[config.mk]
export PLATFORM = asap7
export DESIGN_NAME = keypad_scanner_flat
export DESIGN_NICKNAME = d
export VERILOG_FILES = /design/src/rtl/keypad_pkg.sv /design/src/rtl/keypad_scanner_if.sv /design/src/rtl/keypad_debounce.sv /design/src/rtl/keypad_scanner.sv /design/src/flat_wrapper.sv
export SDC_FILE = /design/constraint.sdc
export NUM_CORES = 1
export LEC_CHECK = 0
export BUFFER_PORTS_ARGS = -buffer_cell BUFx2_ASAP7_75t_R
export CAP_MARGIN = 15
export CORE_ASPECT_RATIO = 0.5
export CORE_MARGIN = 1
export CORE_UTILIZATION = 30
export CORNER = BC
export CTS_CLUSTER_DIAMETER = 10
export DETAILED_ROUTE_END_ITERATION = 8
export SYNTH_ARGS = -nofsm -noshare
export SYNTH_HDL_FRONTEND = slang
export SYNTH_SLANG_ARGS = --single-unit
[constraint.sdc]
# times in ps, capacitances in fF
create_clock -name clk -period 515 [get_ports clk]
set_input_delay 51.5 -clock clk [delete_from_list [all_inputs] [get_ports clk]]
set_output_delay 51.5 -clock clk [all_outputs]
set_load 5 [all_outputs]
[src/rtl/keypad_pkg.sv]
// Shared definitions for the keypad scanner: FSM encoding, default matrix size
// and the all-ones row code the decoder treats as an invalid (multi-row) press.
package keypad_pkg;

    localparam int KEY_ROW_DEF = 4;
    localparam int KEY_COL_DEF = 4;

    // Cast down to the row width at the point of use.
    localparam logic [31:0] ROW_INVALID = '1;

    typedef enum logic [1:0] {
        ST_SCAN,
        ST_DEBOUNCE,
        ST_HOLD
    } state_t;

endpackage

[src/rtl/keypad_scanner_if.sv]
// Pin and decoder-side signals of the keypad scanner; master is the scanner,
// slave is the keypad/decoder side.
interface keypad_scanner_if
    import keypad_pkg::*;
#(
    parameter int KEY_ROW = KEY_ROW_DEF,
    parameter int KEY_COL = KEY_COL_DEF
);
    logic [KEY_ROW-1:0] row_sense;
    logic [KEY_COL-1:0] col_drive;
    logic [KEY_ROW-1:0] row;
    logic [KEY_COL-1:0] col;
    logic               key_in;
    logic               busy;

    modport master (
        input  row_sense,
        output col_drive, row, col, key_in, busy
    );

    modport slave (
        output row_sense,
        input  col_drive, row, col, key_in, busy
    );
endinterface

[src/rtl/keypad_debounce.sv]
// Stable-pattern counter: counts consecutive cycles where i_data equals i_ref and
// flags o_done on the cycle the count reaches DEBOUNCE_CNT.
module keypad_debounce
    import keypad_pkg::*;
#(
    parameter int WIDTH        = KEY_ROW_DEF,
    parameter int DEBOUNCE_CNT = 8
) (
    input  logic             clk,
    input  logic             rst,
    input  logic             i_en,
    input  logic             i_clr,
    input  logic [WIDTH-1:0] i_data,
    input  logic [WIDTH-1:0] i_ref,
    output logic             o_match,
    output logic             o_done
);
    logic [DEBOUNCE_CNT-1:0] r_cnt;

    assign o_match = (i_data == i_ref);
    assign o_done  = i_en && o_match && (r_cnt == DEBOUNCE_CNT'(DEBOUNCE_CNT - 1));

    // NOTE: sequential state uses <= so every flop samples pre-edge values.
    always_ff @(posedge clk) begin
        if (rst || i_clr) begin
            r_cnt <= '0;
        end else if (i_en) begin
            r_cnt <= o_match ? r_cnt + 1'b1 : '0;
        end
    end
endmodule

[src/rtl/keypad_scanner.sv]
// 4x4 keypad column scanner with press/release debounce and a one-cycle key_in strobe.
// Optional auto-repeat while a key is held is enabled by defining KEYPAD_AUTOREPEAT_EN.
module keypad_scanner
    import keypad_pkg::*;
#(
    parameter int KEY_ROW      = KEY_ROW_DEF,
    parameter int KEY_COL      = KEY_COL_DEF,
    parameter int SCAN_DIV     = 16,
    parameter int DEBOUNCE_CNT = 8,
    parameter int REPEAT_CNT   = 256
) (
    input  logic             clk,
    input  logic             rst,
    keypad_scanner_if.master bus
);
    localparam int                 DWELL_W = $clog2(SCAN_DIV);
    localparam logic [KEY_ROW-1:0] ROW_BAD = KEY_ROW'(ROW_INVALID);

    if (SCAN_DIV < 2 || DEBOUNCE_CNT < 1 || REPEAT_CNT < 2) begin : g_param_check
        $error("keypad_scanner: SCAN_DIV>=2, DEBOUNCE_CNT>=1, REPEAT_CNT>=2 required");
    end

    state_t             r_state, w_next_state;
    logic [KEY_ROW-1:0] r_sync, r_rs, r_pat, r_row, w_row_idx;
    logic [KEY_COL-1:0] r_c, w_c_next, r_col_drive, r_col;
    logic [DWELL_W-1:0] r_dwell;
    logic               r_key_in, r_busy;
    logic               w_advance, w_latch, w_strobe, w_onehot;
    logic               w_db_en, w_db_clr, w_db_match, w_db_done;
    logic [KEY_ROW-1:0] w_db_ref;

    // One debounce counter serves both phases: press compares against pat, release against 0.
    assign w_db_ref = (r_state == ST_HOLD) ? '0 : r_pat;
    assign w_db_en  = (r_state != ST_SCAN);
    assign w_db_clr = (w_next_state != r_state);

    keypad_debounce #(
        .WIDTH        (KEY_ROW),
        .DEBOUNCE_CNT (DEBOUNCE_CNT)
    ) u_debounce (
        .clk     (clk),
        .rst     (rst),
        .i_en    (w_db_en),
        .i_clr   (w_db_clr),
        .i_data  (r_rs),
        .i_ref   (w_db_ref),
        .o_match (w_db_match),
        .o_done  (w_db_done)
    );

    assign w_c_next = (r_c == KEY_COL'(KEY_COL - 1)) ? '0 : r_c + 1'b1;

`ifdef KEYPAD_AUTOREPEAT_EN
    localparam int REP_W = $clog2(REPEAT_CNT);

    logic [REP_W-1:0] r_rep_cnt;
    logic             r_rep_stop, w_rep_fire;

    assign w_rep_fire = (r_state == ST_HOLD) && !r_rep_stop && (r_rs == r_pat)
                        && (r_rep_cnt == REP_W'(REPEAT_CNT - 1));

    // A different nonzero pattern while held latches r_rep_stop until the key is released.
    always_ff @(posedge clk) begin
        if (rst || r_state != ST_HOLD) begin
            r_rep_cnt  <= '0;
            r_rep_stop <= 1'b0;
        end else begin
            if (r_rs != '0 && r_rs != r_pat) r_rep_stop <= 1'b1;
            if (w_strobe || r_rs != r_pat) r_rep_cnt <= '0;
            else if (!r_rep_stop)          r_rep_cnt <= r_rep_cnt + 1'b1;
        end
    end
`endif

    always_comb begin
        // NOTE: every comb output gets a default first so no path infers a latch.
        w_onehot  = (r_pat != '0) && ((r_pat & (r_pat - 1'b1)) == '0);
        w_row_idx = ROW_BAD;
        if (w_onehot) begin
            for (int i = 0; i < KEY_ROW; i++) begin
                if (r_pat[i]) w_row_idx = KEY_ROW'(i);
            end
        end
    end

    always_comb begin
        w_next_state = r_state;
        w_advance    = 1'b0;
        w_latch      = 1'b0;
        w_strobe     = 1'b0;
        case (r_state)
            ST_SCAN: begin
                if (r_dwell == DWELL_W'(SCAN_DIV - 1)) begin
                    if (r_rs != '0) begin
                        w_next_state = ST_DEBOUNCE;
                        w_latch      = 1'b1;
                    end else begin
                        w_advance = 1'b1;
                    end
                end
            end
            ST_DEBOUNCE: begin
                if (!w_db_match) begin
                    w_next_state = ST_SCAN;
                    w_advance    = 1'b1;
                end else if (w_db_done) begin
                    w_next_state = ST_HOLD;
                    w_strobe     = 1'b1;
                end
            end
            ST_HOLD: begin
                if (w_db_done) begin
                    w_next_state = ST_SCAN;
                    w_advance    = 1'b1;
                end
`ifdef KEYPAD_AUTOREPEAT_EN
                else if (w_rep_fire) begin
                    w_strobe = 1'b1;
                end
`endif
            end
            default: w_next_state = ST_SCAN;
        endcase
    end

    always_ff @(posedge clk) begin
        if (rst) r_state <= ST_SCAN;
        else     r_state <= w_next_state;
    end

    always_ff @(posedge clk) begin
        if (rst) begin
            r_sync      <= '0;
            r_rs        <= '0;
            r_pat       <= '0;
            r_c         <= '0;
            r_col_drive <= KEY_COL'(1);
            r_dwell     <= '0;
            r_row       <= '0;
            r_col       <= '0;
            r_key_in    <= 1'b0;
            r_busy      <= 1'b0;
        end else begin
            r_sync <= bus.row_sense;
            r_rs   <= r_sync;
            if (w_advance) begin
                r_c         <= w_c_next;
                r_col_drive <= KEY_COL'(1) << w_c_next;
                r_dwell     <= '0;
            end else if (w_latch) begin
                r_pat   <= r_rs;
                r_dwell <= '0;
            end else if (r_state == ST_SCAN) begin
                r_dwell <= r_dwell + 1'b1;
            end
            r_key_in <= w_strobe;
            if (w_strobe) begin
                r_row <= w_row_idx;
                r_col <= r_c;
            end
            r_busy <= (w_next_state != ST_SCAN);
        end
    end

    assign bus.col_drive = r_col_drive;
    assign bus.row       = r_row;
    assign bus.col       = r_col;
    assign bus.key_in    = r_key_in;
    assign bus.busy      = r_busy;
endmodule
[src/flat_wrapper.sv]
// flat-port wrapper written by rule: the top's interface ports become plain ports
module keypad_scanner_flat import keypad_pkg::*;
#(
    parameter int KEY_ROW      = KEY_ROW_DEF,
    parameter int KEY_COL      = KEY_COL_DEF,
    parameter int SCAN_DIV     = 16,
    parameter int DEBOUNCE_CNT = 8,
    parameter int REPEAT_CNT   = 256
)
  (clk, rst, bus_row_sense, bus_col_drive, bus_row, bus_col, bus_key_in, bus_busy);
  keypad_scanner_if #(.KEY_ROW(KEY_ROW), .KEY_COL(KEY_COL)) bus_i ();
  input  logic clk;
  input  logic rst;
  input wire logic [$bits(bus_i.row_sense)-1:0] bus_row_sense;
  output wire logic [$bits(bus_i.col_drive)-1:0] bus_col_drive;
  output wire logic [$bits(bus_i.row)-1:0] bus_row;
  output wire logic [$bits(bus_i.col)-1:0] bus_col;
  output wire logic [$bits(bus_i.key_in)-1:0] bus_key_in;
  output wire logic [$bits(bus_i.busy)-1:0] bus_busy;
  assign bus_i.row_sense = bus_row_sense;
  assign bus_col_drive = bus_i.col_drive;
  assign bus_row = bus_i.row;
  assign bus_col = bus_i.col;
  assign bus_key_in = bus_i.key_in;
  assign bus_busy = bus_i.busy;
  keypad_scanner #(.KEY_ROW(KEY_ROW), .KEY_COL(KEY_COL), .SCAN_DIV(SCAN_DIV), .DEBOUNCE_CNT(DEBOUNCE_CNT), .REPEAT_CNT(REPEAT_CNT)) u_core (.clk(clk), .rst(rst), .bus(bus_i));
endmodule
## Word level (Yosys, flattened, before mapping)

Cells that the tools add are included.
W data, S select, Z words.

- Reduce and logical (&&, ||, !) cells: 12
- Equal/unequal tests: 7
- Bitwise operators: 2
- Shift-type cells: 1
- Add/subtract/negate cells: 4
- Mux-type cells: 24

Operators by type and width:

| kind | number |
|---|---|
| $mux W4 | 7 |
| $mux W2 | 5 |
| $mux W1 | 9 |
| $add A4 B1 Y4 const B | 2 |
| $add A8 B1 Y8 const B | 1 |
| $eq A8 B3 Y1 const B | 1 |
| $mux W8 | 1 |
| $reduce_bool A4 Y1 | 2 |
| $pmux W2 S3 | 1 |
| $and A4 B4 Y4 | 1 |
| $eq A4 B2 Y1 const B | 1 |
| $eq A4 B4 Y1 | 1 |
| $eq A4 B4 Y1 const B | 1 |
| $logic_not A4 Y1 | 1 |
| $reduce_bool A2 Y1 | 2 |
| $shl A1 B4 Y4 const A | 1 |
| $sub A4 B1 Y4 const B | 1 |
| $logic_and A1 B1 Y1 | 3 |
| $pmux W1 S3 | 1 |
| $reduce_or A3 Y1 | 1 |
| $eq A2 B1 Y1 const B | 1 |
| $eq A2 B2 Y1 const B | 1 |
| $logic_not A2 Y1 | 1 |
| $ne A2 B2 Y1 | 1 |
| other kinds (3) | 3 |

- Register bits after elaboration: 44
- Word-level logic and storage cells: 62
- Output and inout bits: 14

## Logic depth before layout (Yosys ltp)

Gate-level depths: netlist (run 1).

- Word-level depth: 10
- Mapped depth: 10
- Mapped depth without buffers: 7

## Cells and area by module

From an unflattened synthesis (run 1), not the netlist that was laid out.

- Cells, all modules: 219
- Area, all modules: 28.854 sq um

By module, submodules not included:

| module | area an instance (sq um) | times used | seq. area each (sq um) | cells each |
|---|---|---|---|---|
| keypad_scanner | 22.745 | 1 | 10.206 | 177 |
| keypad_debounce | 6.109 | 1 | 2.333 | 42 |

## Worst setup path after synthesis (run 1)

No wires, ideal clock.

- Kind: register -> register
- Start point: reg u_core.r_state[1]
- End point: reg u_core.r_dwell[3]
- Stages on the path, launching flop included: 9
- Data arrival time: 206.8 ps
- Path slack: 292.7 ps
- Setup time: 15.4 ps
- Buffers on the path: 1
- Period minus slack after synthesis: 222.3 ps
- Required time: 499.6 ps
- Path through: DFFHQNx1 > INVx2 > AND2x2 > AO32x1 > OA21x2 > BUFx6f > NAND3x1 > AND2x4 > AND4x1

- Cells in the longest elaborated chain, start to end: 8

RTL lines:

| what | line | RTL |
|---|---|---|
| from (decl) | keypad_scanner.sv:23 | `state_t r_state, w_next_state;` |
| from (signal assigned) | keypad_scanner.sv:128 | `else r_state <= w_next_state;` |
| $eq A2 B2 Y1 | keypad_scanner.sv:33, keypad_scanner.sv:91 |  |
| $mux W4 | keypad_scanner.sv:33 | `assign w_db_ref = (r_state == ST_HOLD) ? '0 : r_pat;` |
| $eq A4 B4 Y1 | keypad_debounce.sv:20 | `assign o_match = (i_data == i_ref);` |
| $logic_and A1 B1 Y1 (2 in series) | keypad_debounce.sv:21 | `assign o_done = i_en && o_match && (r_cnt == DEBOUNCE_CNT'(DEBOUNCE_CNT - 1));` |
| $mux W1 | keypad_scanner.sv:112 | `if (w_db_done) begin` |
| $pmux W1 S3 | keypad_scanner.sv:91 | `case (r_state)` |
| $reduce_or A3 Y1 (no line) | n/a |  |
| to (signal assigned) | keypad_scanner.sv:154 | `r_dwell <= r_dwell + 1'b1;` |
| to (decl) | keypad_scanner.sv:26 | `logic [DWELL_W-1:0] r_dwell;` |

Several ways; a longest one is shown, not always the timed one.
A chain may end at the register's enable or synchronous reset.

## Final worst setup path (run 1)

- Start point: reg u_core.r_state[0]
- End point: reg u_core.r_dwell[3]

Same word-level chain as after synthesis.

==> flow_summary.toml, run 1 <==
[outcome]
outcome = "finished, final reports clean"

[pwr]
ir_worst_vdd_uv = 1590
p_per_area_mw_per_mm2 = 7210
power_uw = 240
static-leakage-power_nw = 21.7

[yosys]
synth.largest_area_cell = "DFFHQNx1_ASAP7_75t_R"
synth-compound-area-share_pct = 18.1
synth_sequential_area_ratio_pct = 41.2
synth_warnings = 1
post-synth-top-count-cell = "DFFHQNx1_ASAP7_75t_R"
synthArstFlopShare_pct = 0
synth.net_count = 234
synth_top_area_share_pct = 41.2
synthesis.area_per_instance_um2 = 0.134
synth_xor_xnor_area_share_pct = 5.31
syn_area_um2 = 30.5
synthesis.instances = 228
synth.top_cells.by_area = "DFFHQNx1_ASAP7_75t_R, AND3x1_ASAP7_75t_R, AND4x1_ASAP7_75t_R, NAND2x1_ASAP7_75t_R, OA211x2_ASAP7_75t_R"
synth_seq_cells = 43
synthSimpleGateAreaFrac_pct = 27.2
dominant_combinational_cell_family_by_area_after_synthesis = "simple AND/OR/NAND/NOR gates"
post_synth_fa_ha_maj_area_fraction_pct = 0.431
synth_top_cells_by_count = "DFFHQNx1_ASAP7_75t_R, INVx1_ASAP7_75t_R, AND3x1_ASAP7_75t_R"
ys_dominant_reg_cell = "DFFHQNx1_ASAP7_75t_R"
synth_cell_type_count = 32

[worst_setup_path]
critPathMaxFanout = 10
timing.rr.start = "u_core.r_state[0]"
cp.arrival_ps = 275
timing.critical_path.slowest_cell_delay_ps = 65
critical_path.cell_chain = "INVx4 > OA211x2 > AO32x1 > OA21x2 > NAND3x1 > AND2x4 > AND4x1"
ff2ff_setup_slack_ps = 275
critical_path.slowest_cell = "DFFHQNx1_ASAP7_75t_R"
worstRegToRegCells = 7
start_kind = "flop"
endpoint_of_the_worst_slack_reg_to_reg_timing_path = "u_core.r_dwell[3]"
worst-endpoint-required_ps = 550
timing.critical_path.to_type = "flop"
setup.worst_path.class = "reg -> reg"

[sta]
setup_tns_ps = 0
timing.final.max_slew_violations = 0
final_min_period_over_clock_period_pct = 46.5
finalSetupViolations = 0
period_needed_ps = 240
max-slew-margin-rel_pct = 65.0
rsz_0062_raised_after_global_routing = "false"
final.setup.worst_slack_ps = 275
report.final.hold_viol_count = 0
skew_ps = 2.60
worstMarginPinSlew_ps = 112
max_freq_ghz = 4.17

[hold_path]
hold_end = "u_core.r_sync[1]"
timing.hold.worst.start = "bus_row_sense[1]"
hp-class = "in -> reg"
min_delay_path_depth = 2

[clocking]
cts.reportedPaths.clkPinSlew_ps = 21
cts-htree-levels = 2
cts_tree = "built"
cts-resized-gates = 0
clock_path_buffers = 2
cts-buffers-inserted = 5
cts_setup_buffers = 0
cts_hold_buf = 0
clock-root-buffer = "BUFx4_ASAP7_75t_R"
clk-insertion-delay-late_ps = 43
cts.sink_count = 43

[routing]
drt_pass1_iterations = 2
dr_total_vias = 1961
wirelength_m2_um = 232
drt_first_iter_violations = 62
drc_violation_count_after_routing = 0
routed_wire_length_per_instance_um = 1.73
m4RoutedLength_um = 24
viasPerCell = 6.67
m3RoutedLength_um = 238
wl_um = 509
antenna_violating_nets_post_route = 0

[global_route]
grt_start_max_net_pins = 23
remaining_overflow_grt = 0
grt_pass1_vias = 1882
grt_first_pass_wirelength_um = 858
gr-usage-all-layers_pct = 4.37

[layout]
syn2layout_area_growth_pct = 9.14
seq_cell_area_um2 = 12.5
post_route_cells_drive_above_1_share_pct = 33.5
layout.nets = 247
num_antenna_cells = 0
final_core_utilization_pct = 33.3
fillCellCount = 431
final_design_area_no_fill_um2 = 33.2
multi_input_comb_area_um2 = 15.5

[floorplanning]
horizontal_extent_of_the_die_um = 16.2
die_area_um2 = 148
height_of_the_die_um = 9.13
start_util_pct = 30.6
io-pin-count = 20
placeableCoreArea_um2 = 99.7
placementRows = 26

[placed_design]
port_buffers = 19
placedInstanceArea_um2 = 32.1
place_worst_setup_slack_ps = 276
detailed_place_hpwl_um = 372
gp_congestion = 0.565

[flow_run]
max_cap_viol_count = 0
[routing by layer]
metal / vias up / track usage [%] / share of wire, %
M2: 1068 / 10.3 / 46
M3: 68 / 8.38 / 47
M1: 804 / - / -
M7: - / 0 / 0
M6: 0 / 0 / 0
M5: 0 / 1.50 / 2.8
M4: 21 / 1.11 / 4.7
[per-stage QoR]
| step | hold WS [ps] | cells |
|---|---|---|
| after floorplan | 32.8 | 228 |
| after global placement | 33.2 | 286 |
| after detailed placement | 33.5 | 286 |
| after CTS | 17.2 | 294 |
| after global routing | 15.9 | 294 |
| final | 17.6 | 294 |
[flip-flops by register name (all words and copies together), names as in the netlist]
name,cells
u_core.bus.busy,1
u_core.r_pat,4
u_core.r_c,4
u_core.bus.row,3
u_core.bus.col_drive,4
u_core.r_sync,4
u_core.u_debounce.r_cnt,8
u_core.r_rs,4
u_core.bus.col,4
u_core.r_state,2
u_core.bus.key_in,1
u_core.r_dwell,4
[cell type report]
cell class,instances,share of cell area [%]
sequential,43,37.7
clock inverter,2,0.614
inverter,24,3.33
multi-input combinational,148,46.8
timing repair buffer,19,4.17
clock buffer,6,2.85
tap,52,4.56
[cells by family after synthesis]
kind of cell,Yosys count
adders and majority gates,1
xor gates and xnor gates,10
DFF,43
buffers and inverters,37
AOI/OAI and AO/OA,48
and+or+nand+nor,89
[worst max-delay path, delay by kind of cell, from the launching register on]
family | cells | cell delay, ps
AND/OR/NAND/NOR | 3 | 80
AO/OA/AOI/OAI | 3 | 74
flip-flops | 1 | 65
buffers and inverters | 1 | 9
[layout by cell type (no fill, tap or decap)]
cell,instances
OAI22x1_ASAP7_75t_R,5
OA22x2_ASAP7_75t_R,1
OA211x2_ASAP7_75t_R,12
XNOR2x1_ASAP7_75t_R,1
BUFx4_ASAP7_75t_R,5
AND3x2_ASAP7_75t_R,1
INVx1_ASAP7_75t_R,22
INVx4_ASAP7_75t_R,1
AOI21x1_ASAP7_75t_R,2
AND2x2_ASAP7_75t_R,14
NAND2x1_ASAP7_75t_R,16
XOR2x2_ASAP7_75t_R,4
AO21x1_ASAP7_75t_R,6
OAI21x1_ASAP7_75t_R,5
BUFx2_ASAP7_75t_R,19
NOR3x1_ASAP7_75t_R,1
AOI211x1_ASAP7_75t_R,1
OR2x2_ASAP7_75t_R,1
BUFx24_ASAP7_75t_R,1
INVx5_ASAP7_75t_R,2
AO32x1_ASAP7_75t_R,2
XNOR2x2_ASAP7_75t_R,5
AO22x1_ASAP7_75t_R,2
AND3x1_ASAP7_75t_R,17
AND4x1_ASAP7_75t_R,14
OR3x1_ASAP7_75t_R,10
NAND3x1_ASAP7_75t_R,2
INVx2_ASAP7_75t_R,1
DFFHQNx1_ASAP7_75t_R,43
MAJx2_ASAP7_75t_R,1
NOR2x1_ASAP7_75t_R,12
OA21x2_ASAP7_75t_R,12
AND2x4_ASAP7_75t_R,1
[worst max path at each step]
stage | from | endpoint | slack, ps | cells after the start
3_3_place_gp | u_core.r_state[0] | u_core.r_dwell[3] | 278 | 7
2_1_floorplan | u_core.r_state[1] | u_core.r_dwell[3] | 293 | 8
5_1_grt | u_core.r_state[0] | u_core.r_dwell[2] | 269 | 7
4_1_cts | u_core.r_state[0] | u_core.r_dwell[3] | 277 | 7
3_5_place_dp | u_core.r_state[0] | u_core.r_dwell[3] | 276 | 7
6_report | u_core.r_state[0] | u_core.r_dwell[3] | 275 | 7
[power breakdown]
| part | internal [mW] | switching [mW] | total (mW) |
|---|---|---|---|
| registers | 0.126 | 0.00184 | 0.128 |
| clock network | 0.0524 | 0.0483 | 0.101 |
| logic | 0.00477 | 0.00607 | 0.0109 |
| total | 0.184 | 0.0562 | 0.240 |
(Power assumes the default switching activity.)
==> inputs of run 2 (changes only) <==
- ABC_AREA: default -> 1
- clock period: 515 -> 210 ps (I/O delays scaled with it)
==> run 2 against run 1 <==
Compared with the run above:
- area after synthesis grew 11%
- synthesized cell count grew 13%
- clock power increased by 110%
- register-to-register slack worse by 270 ps
- global-route usage rose by 0.098 points
- first-iteration DRC count is 56% lower
- critical path type unchanged
- critical endpoint is now u_core.r_c[2]
- highest routed layer unchanged
==> flow_summary.toml, run 2 <==
[pwr]
ir_worst_vdd_uv = 3740
netSwitchingFraction_pct = 23.5
p_sw_uw = 133
static-leakage-power_nw = 27.7
p_clk_share_pct = 37.3
comb_power_share_pct = 7.1
p_per_area_mw_per_mm2 = 14200
sequentialPowerShare_pct = 55.5
power_report.internal_total_uw = 432
power_uw = 566

[placed_design]
gp_congestion = 0.526
placed_cells_incl_taps = 344
place_worst_setup_slack_ps = -0.606
port_buffers = 19
detailed_place_hpwl_um = 424
placedInstanceArea_um2 = 38.0

[yosys]
synth.top_cells.by_area = "DFFHQNx1_ASAP7_75t_R, NOR2x1_ASAP7_75t_R, XOR2x2_ASAP7_75t_R, NAND3x1_ASAP7_75t_R, INVx1_ASAP7_75t_R"
synth.net_count = 263
synth_seq_cells = 43
synth_top_area_share_pct = 37.1
synth_sequential_area_ratio_pct = 37.1
synth_warnings = 1
synth.largest_area_cell = "DFFHQNx1_ASAP7_75t_R"
synth_cell_type_count = 27
ys_dominant_reg_cell = "DFFHQNx1_ASAP7_75t_R"
synth_top_cells_by_count = "DFFHQNx1_ASAP7_75t_R, INVx1_ASAP7_75t_R, NOR2x1_ASAP7_75t_R"
synthArstFlopShare_pct = 0
synthesis.area_per_instance_um2 = 0.131
syn_area_um2 = 33.8
post-synth-top-count-cell = "DFFHQNx1_ASAP7_75t_R"
synthesis.instances = 257

[worst_setup_path]
critPathMaxFanout = 8
setup.worst_path.class = "reg -> reg"
start_kind = "flop"
worst-endpoint-required_ps = 241
cp.arrival_ps = 235
timing.critical_path.to_type = "flop"

[sta]
rsz_0062_raised_after_global_routing = "true"
report.final.hold_viol_count = 0
finalSetupViolations = 0
final_min_period_over_clock_period_pct = 97.2
skew_ps = 2.94
max_freq_ghz = 4.90
final.setup.worst_slack_ps = 5.81
worst_slack_on_hold_paths_ps = 11.4
period_needed_ps = 204
max-slew-margin-rel_pct = 77.8
timing.final.max_slew_violations = 0
worstMarginPinSlew_ps = 71.0

[routing]
routed_wire_length_per_instance_um = 1.53
drt_first_iter_violations = 27
antenna_violating_nets_post_route = 0
wl_um = 556
drc_violation_count_after_routing = 0
viasPerCell = 5.91
dr_total_vias = 2147
drt_pass1_iterations = 4

[clocking]
clock-root-buffer = "BUFx4_ASAP7_75t_R"
clock_path_buffers = 2
cts-htree-levels = 2
cts.sink_count = 43
cts-buffers-inserted = 5
cts_tree = "built"
cts.reportedPaths.clkPinSlew_ps = 20
clk-insertion-delay-late_ps = 43

[layout]
num_antenna_cells = 0
syn2layout_area_growth_pct = 18.4
layout.nets = 314
final_design_area_no_fill_um2 = 40.0
post_route_cells_drive_above_1_share_pct = 37.2
stdcell_count = 363
highest_count_cells_in_the_layout_ignoring_fill_and_taps = "DFFHQNx1_ASAP7_75t_R, INVx1_ASAP7_75t_R, NOR2x1_ASAP7_75t_R"
largest_register_ff_count = 8
largest_register = "u_core.u_debounce.r_cnt"
layout_commonest_cell = "DFFHQNx1_ASAP7_75t_R"

[floorplanning]
horizontal_extent_of_the_die_um = 17.0
height_of_the_die_um = 9.50
die_area_um2 = 162
placementRows = 27
start_util_pct = 31.0
placeableCoreArea_um2 = 109
io-pin-count = 20

[hold_path]
hp-class = "in -> reg"

[outcome]
outcome = "finished, final reports clean"

[global_route]
grt_start_max_net_pins = 22
gr-usage-all-layers_pct = 4.47
grt_pass1_vias = 2165
remaining_overflow_grt = 0
grt_first_pass_wirelength_um = 939

[flow_run]
max_cap_viol_count = 0
run 2: logic make-up (layout without fill, tap and decap cells):
group | after synthesis | count (layout) | synth area share (%)
compound gates | 37 | 37 | 12.0
xor+xnor | 15 | 15 | 7.12
buf+inv | 48 | 99 | 7.64
flops | 43 | 43 | 37.1
simple gates | 114 | 115 | 36.1
run 2: what timing repair did:
item	CTS	global route
resized for setup	1	3
pin swaps	0	4
hold endpoints to repair	4	0
setup endpoints to repair	5	21
cloned	0	1
setup buffers	0	2
hold buffers	8	0
run 2: final timing paths:
| check | start | end | slack (ps) | depth (start not counted) |
|---|---|---|---|---|
| worst min-delay path | bus_row_sense[0] | u_core.r_sync[0] | 11 | 4 |
| worst max register to register | u_core.r_state[0] | u_core.r_c[2] | 6 | 9 |
| worst min register to register | u_core.r_sync[2] | u_core.r_rs[2] | 33 | 1 |
| worst max-delay path | u_core.r_state[0] | u_core.r_c[2] | 6 | 9 |
run 2: power by group through the flow:
| stage | combinational, mW | clock (mW) | sequential, mW |
|---|---|---|---|
| floorplan | 0.0295 | 0 | 0.326 |
| detailed placement | 0.0356 | 0 | 0.326 |
| finish | 0.0403 | 0.211 | 0.314 |
| CTS | 0.0388 | 0.212 | 0.314 |
| global placement | 0.0353 | 0 | 0.326 |
| global route | 0.0421 | 0.221 | 0.314 |
run 2: routing by layer:
metal  vias up  GRT usage [%]  wire, um
M1         916              -         -
M7           -              0         0
M6           0              0         0
M3          62           9.19       270
M2        1147           9.69       240
M5           0           1.62        22
M4          22           1.13        22
run 2: through the flow:
| stage | setup TNS (ps) | utilization (%) |
|---|---|---|
| 2_1_floorplan | 0 | - |
| 3_3_place_gp | 0 | 34.8 |
| 3_5_place_dp | -0.606 | 34.8 |
| 4_1_cts | 0 | 36.2 |
| 5_1_grt | -0.533 | 36.6 |
| 6_report | 0 | 36.6 |
run 2: cell type report:
type,count,area (um2)
Multi-Input combinational cell,167,18.8
Clock inverter,1,0.0729
Sequential cell,43,12.6
Tap cell,54,1.57
Inverter,42,1.92
Fill cell,506,69.1
Timing Repair Buffer,49,4.18
Clock buffer,7,0.860
run 2: critical path, stage by stage (launching register included):
cell and delay, ps:
DFFHQNx2_ASAP7_75t_R 56, BUFx6f_ASAP7_75t_R 20, AND2x4_ASAP7_75t_R 15, INVx4_ASAP7_75t_R 9, NOR2x2_ASAP7_75t_R 13, AND2x2_ASAP7_75t_R 18, AOI21x1_ASAP7_75t_R 17, BUFx6f_ASAP7_75t_R 22
NAND3x1_ASAP7_75t_R 10, AOI21x1_ASAP7_75t_R 8
==> inputs of run 3 (changes only) <==
- clock period: 210 -> 200 ps (I/O delays scaled with it)
==> run 3 against run 2 <==
Compared with the run above:
- the flow now finishes with violations (negative setup slack)
- fmax is 0.84% higher
- clock skew is 0.12 ps lower
- worst hold slack gained 0.64 ps
- die area is the same
- utilization increased by 1.3 points
- largest power group unchanged
==> flow_summary.toml, run 3 (synthesis gave the netlist of run 2 again) <==
[routing]
drt_pass1_iterations = 2
drt_first_iter_violations = 19
wl_um = 549
dr_total_vias = 2186
drc_violation_count_after_routing = 0
viasPerCell = 5.81
routed_wire_length_per_instance_um = 1.46
antenna_violating_nets_post_route = 0

[hold_path]
min_delay_path_depth = 4
hold_end = "u_core.r_sync[3]"
hp-class = "in -> reg"
timing.hold.worst.start = "bus_row_sense[3]"

[outcome]
violations_in_the_final_reports = "negative setup slack"
outcome = "finished, violations left"

[layout]
highest_count_cells_in_the_layout_ignoring_fill_and_taps = "DFFHQNx1_ASAP7_75t_R, INVx1_ASAP7_75t_R, NOR2x1_ASAP7_75t_R, BUFx3_ASAP7_75t_R, BUFx2_ASAP7_75t_R"
layout_commonest_cell = "DFFHQNx1_ASAP7_75t_R"
stdcell_count = 376
syn2layout_area_growth_pct = 22.6
post_route_cells_drive_above_1_share_pct = 41.9
layout.nets = 327
largest_register_ff_count = 8
num_antenna_cells = 0
largest_register = "u_core.u_debounce.r_cnt"

[pwr]
p_per_area_mw_per_mm2 = 14200
ir_worst_vdd_uv = 3170
static-leakage-power_nw = 29.5

[floorplanning]
placementRows = 27
die_area_um2 = 162
io-pin-count = 20
placeableCoreArea_um2 = 109
horizontal_extent_of_the_die_um = 17.0
start_util_pct = 31.0
height_of_the_die_um = 9.50

[sta]
max-slew-margin-rel_pct = 80.4
final.setup.worst_slack_ps = -2.49
final_min_period_over_clock_period_pct = 101
max_freq_ghz = 4.94
worstMarginPinSlew_ps = 62.7
finalSetupViolations = 17
period_needed_ps = 202
rsz_0062_raised_after_global_routing = "true"
worst_slack_on_hold_paths_ps = 12.1
timing.final.max_slew_violations = 0
skew_ps = 2.83
report.final.hold_viol_count = 0

[global_route]
remaining_overflow_grt = 0
grt_pass1_vias = 2188
grt_first_pass_wirelength_um = 941
grt_start_max_net_pins = 22
gr-usage-all-layers_pct = 4.50

[clocking]
clock_path_buffers = 2
cts.reportedPaths.clkPinSlew_ps = 18
clk-insertion-delay-late_ps = 42
cts_tree = "built"
cts-buffers-inserted = 5
cts-htree-levels = 2
clock-root-buffer = "BUFx4_ASAP7_75t_R"
cts.sink_count = 43

[worst_setup_path]
start_kind = "flop"
timing.rr.start = "u_core.r_state[1]"
critPathMaxFanout = 7
worstRegToRegCells = 9
worst-endpoint-required_ps = 234
ff2ff_setup_slack_ps = -2
timing.critical_path.to_type = "flop"
setup.worst_path.class = "reg -> reg"
cp.arrival_ps = 237
endpoint_of_the_worst_slack_reg_to_reg_timing_path = "u_core.bus.col[2]"

[placed_design]
port_buffers = 19
placed_cells_incl_taps = 353
detailed_place_hpwl_um = 427
gp_congestion = 0.524

[flow_run]
max_cap_viol_count = 0
==> run 3: power breakdown <==
| part | total [mW] | switching (mW) | internal (mW) |
|---|---|---|---|
| Combinational | 0.0467 | 0.0244 | 0.0223 |
| Sequential | 0.330 | 0.00315 | 0.327 |
| Clock | 0.210 | 0.104 | 0.106 |
| Total | 0.586 | 0.131 | 0.455 |
==> run 3: worst max-delay path, stage by stage, from the launching register on <==
cell	delay, ps
DFFHQNx2_ASAP7_75t_R	49
INVx4_ASAP7_75t_R	11
AOI21x1_ASAP7_75t_R	10
XOR2x2_ASAP7_75t_R	27
NOR2x1_ASAP7_75t_R	11
NAND2x2_ASAP7_75t_R	15
NOR2x2_ASAP7_75t_R	17
NAND2x2_ASAP7_75t_R	25
NOR2x1_ASAP7_75t_R	17
NOR2x2_ASAP7_75t_R	8
==> run 3: metrics by stage <==
step | util, % | setup slack (ps) | power [mW] | area (um2) | setup TNS [ps]
finish | 38.0 | -2.49 | 0.586 | 41.4 | -23.7
global route | 38.0 | -10.0 | 0.602 | 41.4 | -186
CTS | 37.4 | -2.19 | 0.590 | 40.8 | -11.6
detailed placement | 35.5 | -13.0 | 0.382 | 38.7 | -189
global placement | 35.5 | -7.97 | 0.381 | 38.7 | -121
floorplan | - | -6.70 | 0.373 | 33.8 | -82.6
==> run 3: worst max-delay path by stage <==
stage / startpoint / end / slack [ps] / cells past startpoint
floorplan: u_core.r_state[1] / u_core.bus.col[1] / -7 / 10
global placement: u_core.r_state[0] / u_core.u_debounce.r_cnt[4] / -8 / 9
detailed placement: u_core.r_state[0] / u_core.u_debounce.r_cnt[5] / -13 / 9
CTS: u_core.r_state[1] / u_core.bus.col_drive[1] / -2 / 10
global route: u_core.r_state[1] / u_core.bus.busy / -10 / 10
finish: u_core.r_state[1] / u_core.bus.col[2] / -2 / 9
==> run 3: routing by layer <==
layer / wire (um) / GRT usage, %
M7: 0 / 0
M6: 0 / 0
M4: 23 / 1.10
M3: 281 / 9.50
M2: 227 / 9.65
M5: 16 / 1.43
==> run 3: repair_timing <==
item | in CTS | in global routing
resized for setup | 3 | 8
endpoints found under the setup margin | 25 | 30
hold endpoints to repair | 4 | 0
setup buffers | 4 | 2
gates cloned | 1 | 0
hold buffers | 8 | 0
pin swaps | 5 | 10
==> run 3: area by class of cell <==
| cell class | instances | area [um2] |
|---|---|---|
| multi-input combinational | 167 | 19.1 |
| sequential | 43 | 12.6 |
| timing repair buffer | 62 | 5.32 |
| tap | 54 | 1.57 |
| fill | 492 | 67.6 |
| inverter | 42 | 1.95 |
| clock buffer | 8 | 0.889 |
